==> src/rtl/ras_rt_ckpt.sv <==
// Retire-side checkpoint queue for the fetch return address stack: holds each
// RAS-affecting branch's post-operation pointer until it retires or flushes.
module ras_rt_ckpt #(
   parameter int DEPTH = 8,
   parameter int IDX_W = 3,
   parameter int PTR_W = 4
) (
   input  logic             clock,
   input  logic             reset_n,
   input  logic             alloc_vld_i,
   input  logic [PTR_W-1:0] alloc_ptr_i,
   output logic             alloc_rdy_o,
   output logic [IDX_W-1:0] alloc_tag_o,
   input  logic             retire_vld_i,
   input  logic             flush_rt_i,
   output logic [PTR_W-1:0] ras_ptr_rt_o,
   output logic             bob_vld_o,
   output logic [IDX_W:0]   count_o
);

   // Handshake: an allocation transfers on a cycle where alloc_vld_i and
   // alloc_rdy_o are both high; with alloc_rdy_o low the request is dropped
   // and the sender must hold it. Retire and flush have no back-pressure.

   logic [PTR_W-1:0] mem_q [DEPTH];
   logic [PTR_W-1:0] mem_d [DEPTH];
   logic [IDX_W-1:0] head_q, head_d;
   logic [IDX_W-1:0] tail_q, tail_d;
   logic [IDX_W:0]   count_q, count_d;
   logic [PTR_W-1:0] arch_ptr_q, arch_ptr_d;

   logic empty;
   logic full;
   logic alloc_fire;
   logic retire_fire;

   assign empty       = (count_q == '0);
   assign full        = (count_q == (IDX_W+1)'(DEPTH));
   assign alloc_rdy_o = ~full & ~flush_rt_i;
   assign alloc_fire  = alloc_vld_i & alloc_rdy_o;
   assign retire_fire = retire_vld_i & ~empty & ~flush_rt_i;

   assign alloc_tag_o  = tail_q;
   assign ras_ptr_rt_o = empty ? arch_ptr_q : mem_q[head_q];
   assign bob_vld_o    = ~empty;
   assign count_o      = count_q;

   always_comb begin
      mem_d      = mem_q;
      head_d     = head_q;
      tail_d     = tail_q;
      count_d    = count_q;
      arch_ptr_d = arch_ptr_q;
      if (flush_rt_i) begin
         // The flushed branch becomes the architectural pointer; everything
         // younger is discarded.
         if (!empty) begin
            arch_ptr_d = mem_q[head_q];
         end
         head_d  = '0;
         tail_d  = '0;
         count_d = '0;
      end else begin
         if (alloc_fire) begin
            mem_d[tail_q] = alloc_ptr_i;
            tail_d        = tail_q + IDX_W'(1);
         end
         if (retire_fire) begin
            arch_ptr_d = mem_q[head_q];
            head_d     = head_q + IDX_W'(1);
         end
         case ({alloc_fire, retire_fire})
            2'b10:   count_d = count_q + (IDX_W+1)'(1);
            2'b01:   count_d = count_q - (IDX_W+1)'(1);
            default: count_d = count_q;
         endcase
      end
   end

   always_ff @(posedge clock or negedge reset_n) begin
      if (!reset_n) begin
         for (int i = 0; i < DEPTH; i++) begin
            mem_q[i] <= '0;
         end
         head_q     <= '0;
         tail_q     <= '0;
         count_q    <= '0;
         arch_ptr_q <= '0;
      end else begin
         mem_q      <= mem_d;
         head_q     <= head_d;
         tail_q     <= tail_d;
         count_q    <= count_d;
         arch_ptr_q <= arch_ptr_d;
      end
   end

endmodule

==> config.mk <==
export PLATFORM = asap7
export DESIGN_NAME = ras_rt_ckpt
export DESIGN_NICKNAME = d
export VERILOG_FILES = /design/src/rtl/ras_rt_ckpt.sv
export SDC_FILE = /design/constraint.sdc
export NUM_CORES = 1
export LEC_CHECK = 0
export ABC_AREA = 1
export BUFFER_PORTS_ARGS = -buffer_cell BUFx2_ASAP7_75t_R
export CAP_MARGIN = 5
export CORE_MARGIN = 1
export CORE_UTILIZATION = 50
export CORNER = BC
export DETAILED_ROUTE_END_ITERATION = 8
export GPL_TIMING_DRIVEN = 0
export HOLD_SLACK_MARGIN = 2.0
export PLACE_DENSITY = 0.7
export SKIP_LAST_GASP = 1
export SLEW_MARGIN = 30
export SYNTH_ARGS = -nofsm -noshare
export SYNTH_HDL_FRONTEND = slang
export SYNTH_SLANG_ARGS = --single-unit
==> constraint.sdc <==
# times in ps, capacitances in fF
create_clock -name clock -period 540 [get_ports clock]
set_clock_uncertainty 5 [all_clocks]
set_input_delay 27 -clock clock [delete_from_list [all_inputs] [get_ports clock]]
set_output_delay 27 -clock clock [all_outputs]
set_load 2 [all_outputs]
==> results.json, run 1 <==
{
  "status": "finished, final reports clean",
  "power-per-cell-area_mw_per_mm2": 12600,
  "whs_ps": 7.00,
  "synth.yosys.seq_area_share": 0.421,
  "post-route-cell-area_um2": 47.7,
  "type_of_element_capturing_the_critical_path": "primary output",
  "top_level_ports": 22,
  "floorplan.die.height_um": 11.1,
  "detailed_place.area_um2": 46.5,
  "finalSetupViolCount": 0,
  "fin_tns_setup_ps": 0,
  "worst-setup-path-type": "reg -> out",
  "vias": 2638,
  "r2r_cells": 9,
  "post-route-util": 0.590,
  "maxClockFrequency_mhz": 3630,
  "timing_worst_slew_pin_value_ps": 156,
  "floorplan.rows": 33,
  "min_period_over_period": 0.510,
  "area.growth.synth_to_final_pct": 15.1,
  "slew_headroom": 0.512,
  "post_drt_wl_per_cell_um": 1.62,
  "detail_route.wirelength_um": 689,
  "layout.cells.non_filler": 425,
  "clk-insertion-delay-late_ps": 41,
  "grt_remaining_overflow": 0,
  "timing.final.max_slew_violations": 0,
  "timing_hold_violations_final": 0,
  "globalRoutem4Util": 0.0187,
  "yosys_warnings": 1,
  "die_outline_area_um2": 123,
  "worstReg2RegEnd": "count_o[2]$_DFFE_PN0P_",
  "cts.htree.levels": 2,
  "final_net_count": 368,
  "netlist_instances": 285,
  "final-seq-area_um2": 17.4,
  "most-common-layout-cells": "46 x DFFASRHQNx1_ASAP7_75t_R, 46 x TIEHIx1_ASAP7_75t_R, 44 x OAI21x1_ASAP7_75t_R, 30 x BUFx2_ASAP7_75t_R, 28 x INVx1_ASAP7_75t_R",
  "via_per_instance_ratio": 6.21,
  "cp_data_required_time_ps": 508,
  "time_the_worst_path_needs_with_i_o_delays_and_setup_ps": 275,
  "worst_setup_path_start_kind": "flip-flop",
  "place.gp.congestion": 0.548,
  "final.fill_count": 467,
  "timing.critical_path.fanout_max": 10,
  "postRouteAntennaNets": 0,
  "global_route.usage.m2": 0.170,
  "insertedDiodeCount": 0,
  "worstPathArrival_ps": 243,
  "grt_pass1_vias": 2526,
  "clockBufferDepth": 2,
  "grt_start_max_net_pins": 47,
  "placedCellCount": 412,
  "path_clk_slew_ps": 31,
  "grt_setup_unrepaired": "false",
  "cts_tree": "done",
  "drv_cap": 0,
  "globalRouteTotalUtil": 0.0733,
  "p_leak_nw": 25.6,
  "timing.final.ws_setup_ps": 265,
  "r2r-start": "count_o[2]$_DFFE_PN0P_",
  "worst_hold_path_type": "in -> async",
  "critPathLaunch": "head_q[0]$_DFFE_PN0P_",
  "total_power_uw": 601,
  "post_route_cells_drive_above_1_share": 0.240,
  "initial_core_utilization": 0.512,
  "drcViolationCount": 0,
  "multiInputGateArea_um2": 20.4,
  "worst_setup_path_endpoint": "ras_ptr_rt_o[2]",
  "detail_route.iter0.violations": 47,
  "place_ws_ps": 292,
  "clockRootBuffer": "BUFx2_ASAP7_75t_R",
  "first_pass_iters": 3,
  "post_synth_num_cell_types": 28,
  "m3_usage_in_global_routing": 0.151,
  "worst_ir_drop_vdd_v": 0.00274,
  "tritoncts.num_buffers": 5,
  "horizontal_extent_of_the_die_um": 11.1,
  "io_buffer_count": 16,
  "clkSinkCount": 46,
  "post_cts_resized": 0,
  "grt-busiest-layer": "M2",
  "coreArea_um2": 80.8,
  "ff2ff_setup_slack_ps": 289,
  "post_synth.cell_area_avg_um2": 0.145,
  "grt_pass1_wl_um": 1170,
  "place_hpwl_um": 523,
  "postSynthRegisterBits": 46,
  "syn_area_um2": 41.4
}
## what timing repair did
item / CTS / global route
hold endpoints to repair: 13 / 0
setup buffers: 0 / 0
hold buffers: 5 / 0
## worst min path at each step
stage / slack [ps] / startpoint / endpoint
3_5_place_dp: 33 / mem_q[28]$_DFFE_PN0P_ / mem_q[28]$_DFFE_PN0P_
6_report: 7 / reset_n / mem_q[10]$_DFFE_PN0P_
5_1_grt: 9 / flush_rt_i / head_q[2]$_DFFE_PN0P_
3_3_place_gp: 33 / mem_q[4]$_DFFE_PN0P_ / mem_q[4]$_DFFE_PN0P_
2_1_floorplan: 5 / reset_n / alloc_tag_o[0]$_DFFE_PN0P_
4_1_cts: 9 / flush_rt_i / head_q[2]$_DFFE_PN0P_
## critical path: stages (launching register included)
cell                     delay (ps)
DFFASRHQNx1_ASAP7_75t_R          43
BUFx3_ASAP7_75t_R                19
INVx1_ASAP7_75t_R                21
BUFx3_ASAP7_75t_R                28
NOR2x1_ASAP7_75t_R                9
OA21x2_ASAP7_75t_R               19
OAI21x1_ASAP7_75t_R              11
NAND2x1_ASAP7_75t_R              12
AOI21x1_ASAP7_75t_R              14
INVx1_ASAP7_75t_R                 8
BUFx2_ASAP7_75t_R                16
## final cells by class
cell class | count | area share
multi-input cells | 186 | 0.427
flip-flops and latches | 46 | 0.366
tie cells | 46 | 0.0422
clock buffers | 8 | 0.0177
well taps | 66 | 0.0404
plain buffers | 17 | 0.0400
repair buffers | 21 | 0.0321
inverters | 35 | 0.0349
## layer usage
layer  wire length (µm)  vias up
M7                    0        -
M6                    0        0
M5                   17        0
M4                   40       20
M3                  355       99
M2                  276     1500
M1                    -     1019
## flip-flops by register name, indices dropped and copies added, names as in the netlist
register / cells
alloc_tag_o: 3
count_o: 4
mem_q: 32
head_q: 3
arch_ptr_q: 4
## logic make-up (layout without fill, tap and decap cells)
kind of cell / Yosys count / after routing / synth area share
other: 1 / 46 / 0.00106
buffers and inverters: 52 / 81 / 0.0862
XOR/XNOR: 3 / 3 / 0.0120
adder cells (fa/ha/maj): 1 / 1 / 0.00493
flip-flops: 46 / 46 / 0.421
AO/OA/AOI/OAI: 95 / 95 / 0.260
AND/OR/NAND/NOR: 87 / 87 / 0.215
## synthesized netlist by cell type (all sizes together)
cell type / number / area (µm²)
AND2: 6 / 0.583
AND3: 13 / 1.14
AO21: 20 / 1.75
AO22: 3 / 0.394
AOI21: 17 / 1.98
AOI22: 3 / 0.437
AOI221: 2 / 0.408
BUF: 17 / 1.91
DFFASRHQN: 46 / 17.4
FA: 1 / 0.204
INV: 35 / 1.66
NAND2: 41 / 4.52
NAND3: 1 / 0.160
NOR2: 25 / 2.42
OA21: 5 / 0.510
OAI21: 44 / 5.13
OAI22: 1 / 0.146
OR3: 1 / 0.0875
TIEHI: 1 / 0.0437
XOR2: 3 / 0.496
## report_power, final
group	switching [mW]	internal (mW)
clock network	0.0409	0.0358
registers	0.0427	0.175
logic	0.182	0.125
Note: power is estimated with default switching activity, not from simulation.
==> run 2, diff against run 1 <==
clock period = 263 ps   (was 540 ps; I/O delays follow)
==> results.json, run 2 (synthesized netlist as in run 1, its figures left out) <==
{
  "drv_cap": 0,
  "worst_hold_path_type": "in -> reg",
  "maxClockFrequency_mhz": 4000,
  "time_the_worst_path_needs_with_i_o_delays_and_setup_ps": 250,
  "via_per_instance_ratio": 6.13,
  "worstReg2RegEnd": "count_o[2]$_DFFE_PN0P_",
  "path_clk_slew_ps": 30,
  "slew_headroom": 0.513,
  "place_hpwl_um": 523,
  "status": "finished, final reports clean",
  "power-per-cell-area_mw_per_mm2": 25700,
  "net_switching_power_uw": 554,
  "clockBufferDepth": 2,
  "cts.htree.levels": 2,
  "p_leak_nw": 26.7,
  "power.sequential.fraction": 0.349,
  "cp_data_required_time_ps": 288,
  "largest_reg_flops": 32,
  "hold_path_depth": 5,
  "io_buffer_count": 16,
  "grt_setup_unrepaired": "false",
  "post-route-util": 0.606,
  "timing_hold_violations_final": 0,
  "place.gp.congestion": 0.548,
  "post-route-cell-area_um2": 49.0,
  "coreArea_um2": 80.8,
  "post_route_cells_drive_above_1_share": 0.275,
  "tritoncts.num_buffers": 5,
  "clockRootBuffer": "BUFx2_ASAP7_75t_R",
  "type_of_element_capturing_the_critical_path": "flip-flop",
  "drcViolationCount": 0,
  "r2r-start": "count_o[1]$_DFFE_PN0P_",
  "floorplan.rows": 33,
  "clkSinkCount": 46,
  "power.share.switching": 0.439,
  "worstPathArrival_ps": 275,
  "detailed_place.area_um2": 46.5,
  "grt_pass1_wl_um": 1190,
  "r2r_cells": 9,
  "min_period_over_period": 0.950,
  "whs_ps": 3.89,
  "grt_start_max_net_pins": 47,
  "floorplan.die.height_um": 11.1,
  "first_pass_iters": 3,
  "worst-setup-path-type": "reg -> reg",
  "initial_core_utilization": 0.512,
  "clk-insertion-delay-late_ps": 42,
  "timing_worst_slew_pin_value_ps": 156,
  "final_net_count": 384,
  "power.combinational.fraction": 0.525,
  "finalSetupViolCount": 0,
  "area.growth.synth_to_final_pct": 18.2,
  "vias": 2702,
  "grt_remaining_overflow": 0,
  "largest-register": "mem_q",
  "fin_tns_setup_ps": 0,
  "die_outline_area_um2": 123,
  "horizontal_extent_of_the_die_um": 11.1,
  "worst_ir_drop_vdd_v": 0.00577,
  "ff2ff_setup_slack_ps": 13,
  "detail_route.wirelength_um": 714,
  "cts_tree": "done",
  "globalRouteTotalUtil": 0.0754,
  "post_drt_wl_per_cell_um": 1.62,
  "top_level_ports": 22,
  "postRouteAntennaNets": 0,
  "most-common-layout-cells": "46 x DFFASRHQNx1_ASAP7_75t_R, 46 x TIEHIx1_ASAP7_75t_R, 44 x OAI21x1_ASAP7_75t_R, 41 x BUFx2_ASAP7_75t_R, 27 x INVx1_ASAP7_75t_R",
  "worstHoldStart": "alloc_ptr_i[2]",
  "internal_power_uw": 706,
  "worst_hold_path.endpoint": "mem_q[10]$_DFFE_PN0P_",
  "grt_pass1_vias": 2568,
  "timing.final.max_slew_violations": 0,
  "detail_route.iter0.violations": 41,
  "worst_setup_path_start_kind": "flip-flop",
  "insertedDiodeCount": 0,
  "total_power_mw": 1.26,
  "timing.critical_path.fanout_max": 9,
  "power.share.clock": 0.126
}
run 2: repair_timing:
action | in CTS | in global routing
gates resized for setup | 0 | 2
setup buffers | 0 | 5
hold buffers | 16 | 0
hold endpoints to repair | 90 | 0
setup endpoints to repair | 0 | 4
run 2: how the worst max path moves through the flow:
stage                                 from                endpoint  slack, ps  cells past startpoint
finish              count_o[1]$_DFFE_PN0P_  count_o[2]$_DFFE_PN0P_         13                      9
global route         head_q[0]$_DFFE_PN0P_         ras_ptr_rt_o[2]          2                     10
global placement    count_o[2]$_DFFE_PN0P_  count_o[2]$_DFFE_PN0P_         17                      9
floorplan           count_o[2]$_DFFE_PN0P_  count_o[2]$_DFFE_PN0P_         30                      9
CTS                  head_q[0]$_DFFE_PN0P_         ras_ptr_rt_o[2]          2                     10
detailed placement  count_o[2]$_DFFE_PN0P_  count_o[2]$_DFFE_PN0P_         15                      9
run 2: per-layer routing:
metal	vias up	GRT usage	wire length, µm
M1	1051	-	-
M2	1534	0.172	279
M3	97	0.158	371
M4	20	0.0187	46
M5	0	0.0167	16
M6	0	0	0
M7	-	0	0
run 2: cell type report:
type                       count  area (µm²)
buffer                        17        1.94
clock buffer                   8       0.846
fill                         459        31.9
inverter                      35        1.68
multi-input combinational    186        20.4
sequential                    46        17.4
tap                           66        1.92
tie                           46        2.01
timing repair buffer          37        2.77
run 2: critical path, stage by stage (launching register included):
cell                     delay [ps]
DFFASRHQNx1_ASAP7_75t_R          62
NAND2x2_ASAP7_75t_R              17
OAI21x1_ASAP7_75t_R              27
NOR2x2_ASAP7_75t_R               29
NAND2x2_ASAP7_75t_R              27
INVx1_ASAP7_75t_R                13
FAx1_ASAP7_75t_R                 18
INVx1_ASAP7_75t_R                14
AND2x4_ASAP7_75t_R               16
OAI21x1_ASAP7_75t_R               8
run 2: stage by stage:
| stage | cells | setup slack [ps] |
|---|---|---|
| floorplan | 330 | 30.5 |
| global placement | 412 | 17.0 |
| CTS | 436 | 1.82 |
| finish | 441 | 13.1 |
| detailed placement | 412 | 15.3 |
| global route | 441 | 2.11 |
run 2: power by group through the flow:
| stage | logic, mW | clock network, mW | registers [mW] |
|---|---|---|---|
| after detailed placement | 0.632 | 0 | 0.456 |
| after CTS | 0.639 | 0.160 | 0.447 |
| after floorplan | 0.527 | 0 | 0.445 |
| after global routing | 0.696 | 0.167 | 0.445 |
| after global placement | 0.628 | 0 | 0.454 |
| final | 0.662 | 0.159 | 0.440 |
==> run 3, diff against run 2 <==
clock period = 235 ps   (was 263 ps; I/O delays follow)
==> results.json, run 3 (synthesized netlist as in run 1, its figures left out) <==
{
  "ff2ff_setup_slack_ps": 9,
  "initial_core_utilization": 0.512,
  "status": "finished, final reports clean",
  "critPathLaunch": "head_q[1]$_DFFE_PN0P_",
  "clockRootBuffer": "BUFx2_ASAP7_75t_R",
  "crit_path_top_delay_cell": "DFFASRHQNx1_ASAP7_75t_R",
  "coreArea_um2": 80.8,
  "final_net_count": 400,
  "drcViolationCount": 0,
  "timing_hold_violations_final": 0,
  "most-common-layout-cells": "46 x DFFASRHQNx1_ASAP7_75t_R, 46 x TIEHIx1_ASAP7_75t_R, 44 x OAI21x1_ASAP7_75t_R, 36 x BUFx2_ASAP7_75t_R, 27 x BUFx3_ASAP7_75t_R",
  "largest_reg_flops": 32,
  "insertedDiodeCount": 0,
  "time_the_worst_path_needs_with_i_o_delays_and_setup_ps": 231,
  "post-route-util": 0.633,
  "grt_setup_unrepaired": "true",
  "timing.critical_path.fanout_max": 10,
  "horizontal_extent_of_the_die_um": 11.1,
  "worst-setup-path-type": "reg -> out",
  "clockBufferDepth": 2,
  "finalSetupViolCount": 0,
  "timing_worst_slew_pin_value_ps": 155,
  "cp_data_required_time_ps": 218,
  "clkSinkCount": 46,
  "io_buffer_count": 16,
  "floorplan.die.height_um": 11.1,
  "detail_route.wirelength_um": 725,
  "post_drt_wl_per_cell_um": 1.59,
  "cts_tree": "done",
  "post_route_cells_drive_above_1_share": 0.315,
  "place.gp.congestion": 0.548,
  "first_pass_iters": 3,
  "via_per_instance_ratio": 6.12,
  "floorplan.rows": 33,
  "tritoncts.num_buffers": 5,
  "wl_m3_um": 381,
  "worstPathArrival_ps": 214,
  "grt_start_max_net_pins": 47,
  "area.growth.synth_to_final_pct": 23.5,
  "place_ws_ps": -12.7,
  "drv_cap": 0,
  "largest-register": "mem_q",
  "critical-path-max-stage-delay_ps": 47,
  "wl_m4_um": 44,
  "grt_remaining_overflow": 0,
  "place_hpwl_um": 523,
  "worst_ir_drop_vdd_v": 0.00760,
  "power-per-cell-area_mw_per_mm2": 30400,
  "die_outline_area_um2": 123,
  "worst_setup_path_start_kind": "flip-flop",
  "crit_chain": "INVx1, BUFx6f, AO21x1, AOI21x1, OAI21x1, NAND2x1, AOI21x1, INVx1, BUFx2",
  "detailed_place.area_um2": 46.5,
  "vias": 2797,
  "r2r-start": "count_o[2]$_DFFE_PN0P_",
  "postRouteAntennaNets": 0,
  "path_clk_slew_ps": 30,
  "whs_ps": 2.23,
  "type_of_element_capturing_the_critical_path": "primary output",
  "grt_pass1_vias": 2597,
  "clk-insertion-delay-late_ps": 42,
  "grt_pass1_wl_um": 1200,
  "top_level_ports": 22,
  "m2_length_um": 283,
  "cts.htree.levels": 2,
  "post-route-cell-area_um2": 51.1,
  "globalRouteTotalUtil": 0.0759,
  "timing.critical_path.depth": 9,
  "min_period_over_period": 0.984,
  "r2r_cells": 11,
  "detail_route.iter0.violations": 57,
  "timing.final.max_slew_violations": 0,
  "timing.final.ws_setup_ps": 3.79,
  "worst_path_dominant_cell_family": "buffers and inverters",
  "worst_setup_path_endpoint": "ras_ptr_rt_o[0]",
  "worst_hold_path_type": "in -> async",
  "slew_headroom": 0.517,
  "p_leak_nw": 29.1,
  "worstReg2RegEnd": "count_o[2]$_DFFE_PN0P_",
  "maxClockFrequency_mhz": 4330,
  "buffer_and_inverter_count_on_the_worst_path": 4
}
==> run 3: changes by cell type in the layout (fill, tap and decap cells not counted), sizes merged <==
cell | previous run | this run
BUF | 62 | 78
==> run 3: metal layers <==
layer / GRT usage / up-vias / share of wire
M6: 0 / 0 / 0
M4: 0.0187 / 20 / 0.061
M3: 0.159 / 107 / 0.53
M1: - / 1083 / -
M2: 0.175 / 1587 / 0.39
M5: 0.0160 / 0 / 0.021
M7: 0 / - / 0
==> run 3: area by class of cell <==
cell class / instances / area (µm²)
tap: 66 / 1.92
timing repair buffer: 53 / 4.27
clock buffer: 8 / 0.846
inverter: 35 / 1.76
buffer: 17 / 2.41
fill: 454 / 29.7
multi-input combinational: 186 / 20.5
tie: 46 / 2.01
sequential: 46 / 17.4
==> run 3: worst min path at each step <==
stage | slack [ps] | startpoint | cells past startpoint | end
global route | 4 | alloc_vld_i | 4 | alloc_tag_o[0]$_DFFE_PN0P_
finish | 2 | reset_n | 2 | arch_ptr_q[3]$_DFFE_PN0P_
global placement | 28 | flush_rt_i | 3 | head_q[2]$_DFFE_PN0P_
floorplan | -10 | reset_n | 0 | alloc_tag_o[0]$_DFFE_PN0P_
detailed placement | 28 | flush_rt_i | 3 | head_q[2]$_DFFE_PN0P_
CTS | 3 | alloc_vld_i | 4 | alloc_tag_o[0]$_DFFE_PN0P_
==> run 3: per-stage QoR <==
stage          TNS (ps)  power [mW]  instances
2_1_floorplan         0        1.09        330
3_3_place_gp      -18.8        1.21        412
3_5_place_dp      -21.9        1.22        412
4_1_cts           -9.64        1.43        442
5_1_grt           -16.8        1.61        457
6_report              0        1.55        457
==> run 3: report_power, final <==
part / switching, mW / internal, mW
clock network: 0.0947 / 0.0824
logic: 0.480 / 0.418
registers: 0.0786 / 0.401
==> run 3: what timing repair did <==
item                                    CTS  global route
hold buffers                             16             0
resized for setup                         8            14
endpoints found under the hold margin    92             0
setup buffers                             6            15
pin swaps                                 0             8
endpoints found under the setup margin    6             6
